File: src/rtl/pc_fetch_ctrl.sv
// FRiscV PC sequencer and imem fetch handshake; decode gets one buffered word.
// Optional: define FRISCV_PC_MISALIGN_EN to halt on misaligned redirect targets.
module pc_fetch_ctrl #(
  parameter int              ARCH       = 32,
  parameter int              ARCH_BYTES = ARCH / 8,
  parameter logic [ARCH-1:0] RESET_ADDR = '0
) (
  input  logic            clk,
  input  logic            rst_n,
  input  logic            branch_taken_i,
  input  logic [ARCH-1:0] branch_target_i,
  input  logic            trap_i,
  input  logic [ARCH-1:0] trap_vec_i,
  output logic            imem_req_o,
  output logic [ARCH-1:0] imem_addr_o,
  input  logic            imem_gnt_i,
  input  logic            imem_rvalid_i,
  input  logic [31:0]     imem_rdata_i,
  output logic            instr_valid_o,
  input  logic            instr_ready_i,
  output logic [31:0]     instr_o,
  output logic [ARCH-1:0] instr_pc_o,
  output logic [ARCH-1:0] pc_o,
  output logic            misalign_o
);

  typedef enum logic [1:0] {
    S_REQ,
    S_WAIT,
    S_HOLD
`ifdef FRISCV_PC_MISALIGN_EN
    , S_HALT
`endif
  } state_e;

  state_e          state_q;
  logic [ARCH-1:0] pc_q;
  logic            req_q;
  logic            valid_q;
  logic [31:0]     instr_q;
  logic [ARCH-1:0] ipc_q;
  logic            discard_q;

  logic            redir;
  logic [ARCH-1:0] tgt_raw;
  logic [ARCH-1:0] tgt;
  logic [ARCH-1:0] pc_inc;

  assign redir   = trap_i | branch_taken_i;
  assign tgt_raw = trap_i ? trap_vec_i : branch_target_i;
  assign pc_inc  = pc_q + ARCH'(ARCH_BYTES);

`ifdef FRISCV_PC_MISALIGN_EN
  logic misalign_q;
  logic tgt_mis;
  logic vec_mis;
  logic in_flight;

  assign tgt       = tgt_raw;
  assign tgt_mis   = |tgt_raw[1:0];
  assign vec_mis   = |trap_vec_i[1:0];
  // a granted request whose response has not come back yet
  assign in_flight = (state_q == S_REQ && req_q && imem_gnt_i)
                   | (state_q == S_WAIT && !imem_rvalid_i);
  assign misalign_o = misalign_q;
`else
  assign tgt        = tgt_raw & ~ARCH'(3);
  assign misalign_o = 1'b0;
`endif

  always_ff @(posedge clk or negedge rst_n) begin
    if (!rst_n) begin
      state_q   <= S_REQ;
      pc_q      <= RESET_ADDR;
      req_q     <= 1'b0;
      valid_q   <= 1'b0;
      instr_q   <= '0;
      ipc_q     <= '0;
      discard_q <= 1'b0;
`ifdef FRISCV_PC_MISALIGN_EN
      misalign_q <= 1'b0;
`endif
    end else begin
`ifdef FRISCV_PC_MISALIGN_EN
      if (state_q != S_HALT && redir && tgt_mis) begin
        pc_q       <= tgt;
        misalign_q <= 1'b1;
        req_q      <= 1'b0;
        valid_q    <= 1'b0;
        discard_q  <= in_flight;
        state_q    <= S_HALT;
      end else
`endif
      unique case (state_q)
        S_REQ: begin
`ifdef FRISCV_PC_MISALIGN_EN
          if (imem_rvalid_i) discard_q <= 1'b0;
`endif
          if (req_q && imem_gnt_i) begin
            req_q     <= 1'b0;
            discard_q <= redir;
            state_q   <= S_WAIT;
          end else begin
            req_q <= 1'b1;
          end
          if (redir) pc_q <= tgt;
        end
        S_WAIT: begin
          if (redir) begin
            pc_q <= tgt;
            if (imem_rvalid_i) begin
              discard_q <= 1'b0;
              req_q     <= 1'b1;
              state_q   <= S_REQ;
            end else begin
              discard_q <= 1'b1;
            end
          end else if (imem_rvalid_i) begin
            if (discard_q) begin
              discard_q <= 1'b0;
              req_q     <= 1'b1;
              state_q   <= S_REQ;
            end else begin
              instr_q <= imem_rdata_i;
              ipc_q   <= pc_q;
              pc_q    <= pc_inc;
              valid_q <= 1'b1;
              state_q <= S_HOLD;
            end
          end
        end
        S_HOLD: begin
          if (redir) pc_q <= tgt;
          if (redir || instr_ready_i) begin
            valid_q <= 1'b0;
            req_q   <= 1'b1;
            state_q <= S_REQ;
          end
        end
`ifdef FRISCV_PC_MISALIGN_EN
        S_HALT: begin
          if (imem_rvalid_i) discard_q <= 1'b0;
          if (trap_i) begin
            pc_q <= trap_vec_i;
            if (!vec_mis) begin
              misalign_q <= 1'b0;
              req_q      <= 1'b1;
              state_q    <= S_REQ;
            end
          end
        end
`endif
        default: begin
          req_q   <= 1'b0;
          state_q <= S_REQ;
        end
      endcase
    end
  end

  assign imem_req_o    = req_q;
  assign imem_addr_o   = pc_q;
  assign instr_valid_o = valid_q;
  assign instr_o       = instr_q;
  assign instr_pc_o    = ipc_q;
  assign pc_o          = pc_q;

endmodule

File: config.mk
export PLATFORM = asap7
export DESIGN_NAME = pc_fetch_ctrl
export DESIGN_NICKNAME = d
export VERILOG_FILES = /design/src/rtl/pc_fetch_ctrl.sv
export SDC_FILE = /design/constraint.sdc
export NUM_CORES = 1
export LEC_CHECK = 0
export CELL_PAD_IN_SITES_DETAIL_PLACEMENT = 2
export CELL_PAD_IN_SITES_GLOBAL_PLACEMENT = 2
export CORE_AREA = 1 1 15.8 16
export CORNER = BC
export CTS_CLUSTER_SIZE = 20
export DETAILED_ROUTE_END_ITERATION = 12
export DIE_AREA = 0 0 16.8 17
export DONT_BUFFER_PORTS = 1
export PLACE_DENSITY_LB_ADDON = 0.3
export SYNTH_ARGS = -nofsm -noshare
export SYNTH_HDL_FRONTEND = slang
export SYNTH_SLANG_ARGS = --single-unit
export TNS_END_PERCENT = 100
File: constraint.sdc
# times in ps, capacitances in fF
create_clock -name clk -period 270 [get_ports clk]
set_input_delay 54 -clock clk [delete_from_list [all_inputs] [get_ports clk]]
set_output_delay 54 -clock clk [all_outputs]
set_load 0.5 [all_outputs]
Yosys cells after proc, flatten, opt, wreduce, memory -nomap -nowiden

Index checks and enable logic that the tools add are counted.

Word-level logic and storage cells: 65
Register bits after elaboration: 101
Output and inout bits: 131

$add $sub $neg: 1
Multiplexer cells: 30
Bitwise operators: 3
Equal/unequal tests: 11
Reduce and logical (&&, ||, !) cells: 13

Operators by type and width:

| kind                    | number |
|---|---|
| $mux W32                | 5 |
| $pmux W32 S2            | 1 |
| $add A32 B3 Y32 const B | 1 |
| $mux W1                 | 14 |
| $mux W2                 | 6 |
| $ne A2 B2 Y1 const B    | 5 |
| $ne A3 B3 Y1 const B    | 3 |
| $reduce_and A3 Y1       | 3 |
| $reduce_and A4 Y1       | 2 |
| $pmux W2 S3             | 1 |
| $reduce_bool A2 Y1      | 3 |
| $reduce_and A5 Y1       | 1 |
| $pmux W1 S2             | 2 |
| $pmux W1 S3             | 1 |
| $eq A2 B1 Y1 const B    | 1 |
| $eq A2 B2 Y1 const B    | 1 |
| $logic_not A2 Y1        | 1 |
| $ne A2 B1 Y1 const B    | 1 |
| $not A1 Y1              | 2 |
| $reduce_or A2 Y1        | 1 |
| $logic_and A1 B1 Y1     | 1 |
| $logic_or A1 B1 Y1      | 1 |
| $or A1 B1 Y1            | 1 |

Depth between registers and ports, before layout

Depth after elaboration: 5
Mapped depth: 9

Least setup slack after synthesis

OpenSTA, ideal clock, no wires.

Kind: register -> register
Start point: reg pc_q[9], in the netlist imem_addr_o[9]
End point: reg pc_q[24], in the netlist imem_addr_o[24]
Cell stages (with the launch flop): 7
Required time: 254.5 ps
Period minus slack after synthesis: 229.8 ps
Setup slack: 40.2 ps
Arrival: 214.3 ps
Setup time: 15.5 ps
Path through: DFFASRHQNx1 OR5x1 OR5x1 BUFx6f OR5x1 AO21x1 AOI22x1

Longest elaborated chain between the ends: 5

Ends and longest elaborated chain:

| item                     | RTL line | source |
|---|---|---|
| start: declaration       | 37       | `logic [ARCH-1:0] pc_q;` |
| start signal: assignment | 106      | `if (redir) pc_q <= tgt;` |
| start signal: assignment | 110      | `pc_q <= tgt;` |
| start signal: assignment | 126      | `pc_q <= pc_inc;` |
| $add A32 B3 Y32          | 51       | `assign pc_inc = pc_q + ARCH'(ARCH_BYTES);` |
| $mux W32                 | 119      | `if (discard_q) begin` |
| $mux W32                 | 118      | `end else if (imem_rvalid_i) begin` |
| $mux W32                 | 109      | `if (redir) begin` |
| $pmux W32 S2             | 94       | `unique case (state_q)` |

No other way between the ends. The select of a mux whose other input is x is not followed.
A chain may end at the register's enable or synchronous reset.

Final worst setup path

Start point: reg pc_q[7], in the netlist imem_addr_o[7]
End point: reg pc_q[31], in the netlist imem_addr_o[31]

The elaborated chain is that of the path after synthesis.

==> impl_results.rst <==
.. list-table::
   :header-rows: 1

   * - Metric
     - Value
   * - Max VDD drop
     - between 4 and 5 mV
   * - TritonCTS clock tree
     - done
   * - Critical Path AT
     - around 300 ps
   * - Final wirelength
     - approximately 2200 µm
   * - Largest area contributor in the netlist
     - DFFASRHQNx1
   * - Initial DRC count
     - ~130
   * - Status
     - finished, final reports clean
   * - Detail Placement HPWL
     - around 1600 µm
   * - Most repeated cell in the gate-level netlist after synthesis
     - INVx1
   * - Deepest level of the CTS H-tree
     - 3
   * - Number of placement rows
     - 55
   * - Mapped Avg Cell Area
     - about 0.13 µm²
   * - Max-Slew Margin vs Limit
     - roughly 59%
   * - RSZ-0062 raised after global routing
     - false
   * - Net switching power
     - roughly 0.7 mW
   * - Combined global-route utilization of all metal layers
     - a little under a tenth
   * - Fraction of power consumed by the clock network
     - ~17%
   * - Portion of the clock cycle consumed by the worst path in the final layout
     - between 90% and 100%
   * - ANT nets after route
     - 0
   * - Leakage
     - 40.7 nW
   * - M4 wirelength from detailed routing
     - 241 µm
   * - Most common library cells after synthesis
     - 105 x INVx1, 97 x DFFASRHQNx1, 89 x AO21x1, 75 x BUFx2, 58 x AND2x2
   * - Total power after layout
     - 1.98 mW
   * - Number of vias in the routed layout
     - a little over 6000
   * - Maximum fanout along the worst path
     - 11
   * - Post-layout utilization of the core
     - between 40% and 50%
   * - CTS Hold Bufs
     - 1
   * - Cell area power density
     - about 22000 nW/µm²
   * - Clock root buffer master
     - BUFx4
   * - Logic pwr share
     - a little over a third
   * - Setup TNS after final layout
     - 0 ps
   * - Setup skew after layout
     - around 4.2 ps
   * - Port-buffer cells
     - 0
   * - MaxCap Viol Count
     - 0
   * - Wire length on M2
     - 846 µm
   * - Chip Width
     - between 15 and 20 µm
   * - Worst-Margin Slew
     - around 130 ps
   * - Data required time of the worst path
     - 315 ps
   * - Total internal power
     - between 1 and 1.5 mW
   * - Maximum number of pins on one net before global-route repair
     - 98
   * - Sequential element share of the synthesized area
     - 44.0%
   * - Kind of critical path
     - register to register
   * - Switching share of total power
     - about 36%
   * - Area growth from synthesis to layout
     - 6.65%
   * - Fraction of the mapped netlist area in adder cells
     - 0%
   * - Gate count after technology mapping
     - roughly 650
   * - Launch point of the worst reg-to-reg path
     - imem_addr_o[7]
   * - Hold Path Class
     - primary input to async pin
   * - Fraction of final layout cells sized beyond drive strength 1
     - between 20% and 30%
   * - Clock-pin slew on the worst setup and hold paths
     - between 20 and 25 ps
   * - Share of Yosys cell area claimed by the top area cell type
     - 44.0%
   * - Number of iterations in the first detailed-routing pass
     - 3
   * - Clock Latency Late Sink
     - approximately 50 ps
   * - Share of total power in sequential cells
     - 46.9%
   * - Die height
     - around 17 µm
   * - Die outline area
     - 286 µm²
   * - # clock sinks
     - between 90 and 100
   * - Post-DR wirelength/cell
     - 2.69 µm
   * - Top achievable clock speed
     - ~4 GHz
   * - Maximum clock insertion buffer count
     - 2
   * - Compound-cell area share of the yosys netlist
     - 24.2%
   * - Routed vias/inst
     - between 7 and 8
   * - Leftover overflow at the end of global routing
     - 0
   * - Initial standard-cell utilization of the core
     - between 30% and 40%
   * - Number of primary I/O pins
     - around 230
   * - Number of failing hold endpoints at the final stage
     - 0
   * - Final period demand of the worst path
     - roughly 250 ps
   * - Share of flip-flops with an asynchronous set or reset after synthesis
     - 100%
   * - Netlist area before placement
     - about 84 µm²
   * - XOR/XNOR Fraction of Synth Area
     - 0%
   * - Number of synthesized register bits
     - slightly below 100
   * - Primary FF master, synth
     - DFFASRHQNx1
   * - Global-route wire length before repair
     - 3320 µm
   * - Count of nets after finishing
     - about 810
   * - M3 layer wire length in the routed design
     - a little over 1000 µm
   * - Endpoint kind of the worst setup timing path
     - register
   * - Top area cells in the synthesized netlist
     - DFFASRHQNx1 44%, AO21x1 9.3%, BUFx2 6.5%, AND2x2 6.1%, OA21x2 5.6%
   * - Critical Path Start
     - imem_addr_o[7]
   * - Warnings, synthesis
     - 1
   * - Max Slew Vio Count
     - 0
   * - Number of buffers created by CTS
     - 9
   * - Core area
     - between 200 and 250 µm²
   * - Startpoint type of the worst setup path
     - register
   * - Number of global-route vias before repair
     - a little under 6000
   * - Number of setup violations in the final report
     - 0
   * - Inserted Diodes
     - 0
   * - Distinct cell type count of the synthesized netlist
     - 28
   * - Detailed-route DRC error count
     - 0
   * - # Post-CTS Setup Buffers
     - 0
   * - Combinational family with the most area after synthesis
     - compound AO/OA/AOI/OAI gates
   * - Simple-gate share of the synthesized area
     - 19.1%
   * - GPL Wtd Cong
     - around 0.56
## path summary, 6_finish.rpt
check / to / slack [ps] / depth (start not counted)
worst min register to register: instr_valid_o / 40 / 1
min in group clk: state_q[0] / 11 / 2
worst min-delay path: instr_o[20] / 11 / 1
worst max-delay path: imem_addr_o[31] / 20 / 6
worst max register to register: imem_addr_o[31] / 20 / 6
max in group asynchronous: imem_addr_o[12] / 216 / 1
## kinds of logic (layout without fill, tap and decap cells)
family | after synthesis | count (layout)
AOI/OAI and AO/OA | 195 | 195
buffers and inverters | 185 | 142
and+or+nand+nor | 175 | 175
DFF | 97 | 97
other | 2 | 104
## sequential cells by signal, summed over array words and instances (netlist names)
name           count
instr_o           32
imem_req_o         1
discard_q          1
imem_addr_o       30
instr_valid_o      1
instr_pc_o        30
state_q            2
## power by group through the flow
| stage | registers, mW | logic [mW] | clock network, mW |
|---|---|---|---|
| floorplan | 0.923 | 0.669 | 0 |
| global placement | 0.945 | 0.701 | 0 |
| detailed placement | 0.949 | 0.712 | 0 |
| CTS | 0.932 | 0.729 | 0.340 |
| global route | 0.943 | 0.765 | 0.352 |
| finish | 0.930 | 0.719 | 0.334 |
## per-layer routing
layer  GRT usage (%)  vias to the layer above  share of wire [%]
M7                 0                        -                  0
M6                 0                        0                  0
M5              3.10                        0                5.2
M4              3.68                      135                 11
M3              18.2                      440                 46
M2              20.2                     3432                 38
M1                 -                     2140                  -
## per-stage QoR
stage	cell area, µm²	cells	setup slack (ps)	hold WS, ps
2_1_floorplan	88.0	756	40.2	37.1
3_3_place_gp	87.1	806	28.4	39.9
3_5_place_dp	87.1	806	27.3	39.9
4_1_cts	89.1	823	21.4	7.71
5_1_grt	89.1	823	13.2	6.96
6_report	89.1	823	19.7	10.5
## cell usage in the layout (no fill, tap or decap)
| cell type | netlist | final |
|---|---|---|
| DFFASRHQNx1 | 97 | 97 |
| OA21x2 | 46 | 46 |
| AO32x1 | 2 | 2 |
| BUFx4 | 0 | 9 |
| AO21x1 | 89 | 89 |
| OR5x1 | 9 | 9 |
| BUFx8 | 0 | 4 |
| AOI211x1 | 2 | 2 |
| OR3x2 | 1 | 1 |
| NAND2x1 | 14 | 14 |
| OR2x2 | 9 | 9 |
| TIEHIx1 | 1 | 97 |
| NOR2x1 | 9 | 9 |
| AND2x2 | 58 | 58 |
| OR3x1 | 45 | 45 |
| OR4x1 | 23 | 22 |
| AOI21x1 | 12 | 12 |
| TIELOx1 | 1 | 7 |
| AO22x2 | 1 | 1 |
| INVx1 | 105 | 105 |
| OA211x2 | 5 | 5 |
| OAI22x1 | 5 | 5 |
| INVx3 | 0 | 1 |
| BUFx3 | 4 | 18 |
| AND4x1 | 2 | 2 |
| BUFx6f | 1 | 2 |
| OR4x2 | 0 | 1 |
| BUFx2 | 75 | 1 |
| AOI22x1 | 11 | 11 |
| AO22x1 | 7 | 7 |
| AND3x1 | 5 | 5 |
| INVx5 | 0 | 2 |
| OAI21x1 | 15 | 15 |
## critical path, stage by stage (launching register included)
cell and delay (ps):
DFFASRHQNx1 54, OR5x1 43, OR5x1 59, BUFx3 27
OR4x1 27, AO21x1 15, AO22x1 18
## layout make-up
class | count | area [µm²]
clock buffers | 13 | 1.52
clock inverters | 3 | 0.277
fillers | 1379 | 130
inverters | 105 | 4.59
multi-input cells | 370 | 36.2
flip-flops and latches | 97 | 36.8
well taps | 110 | 3.21
tie cells | 104 | 4.55
repair buffers | 21 | 2.04
Power figures use the tool's default switching activity.
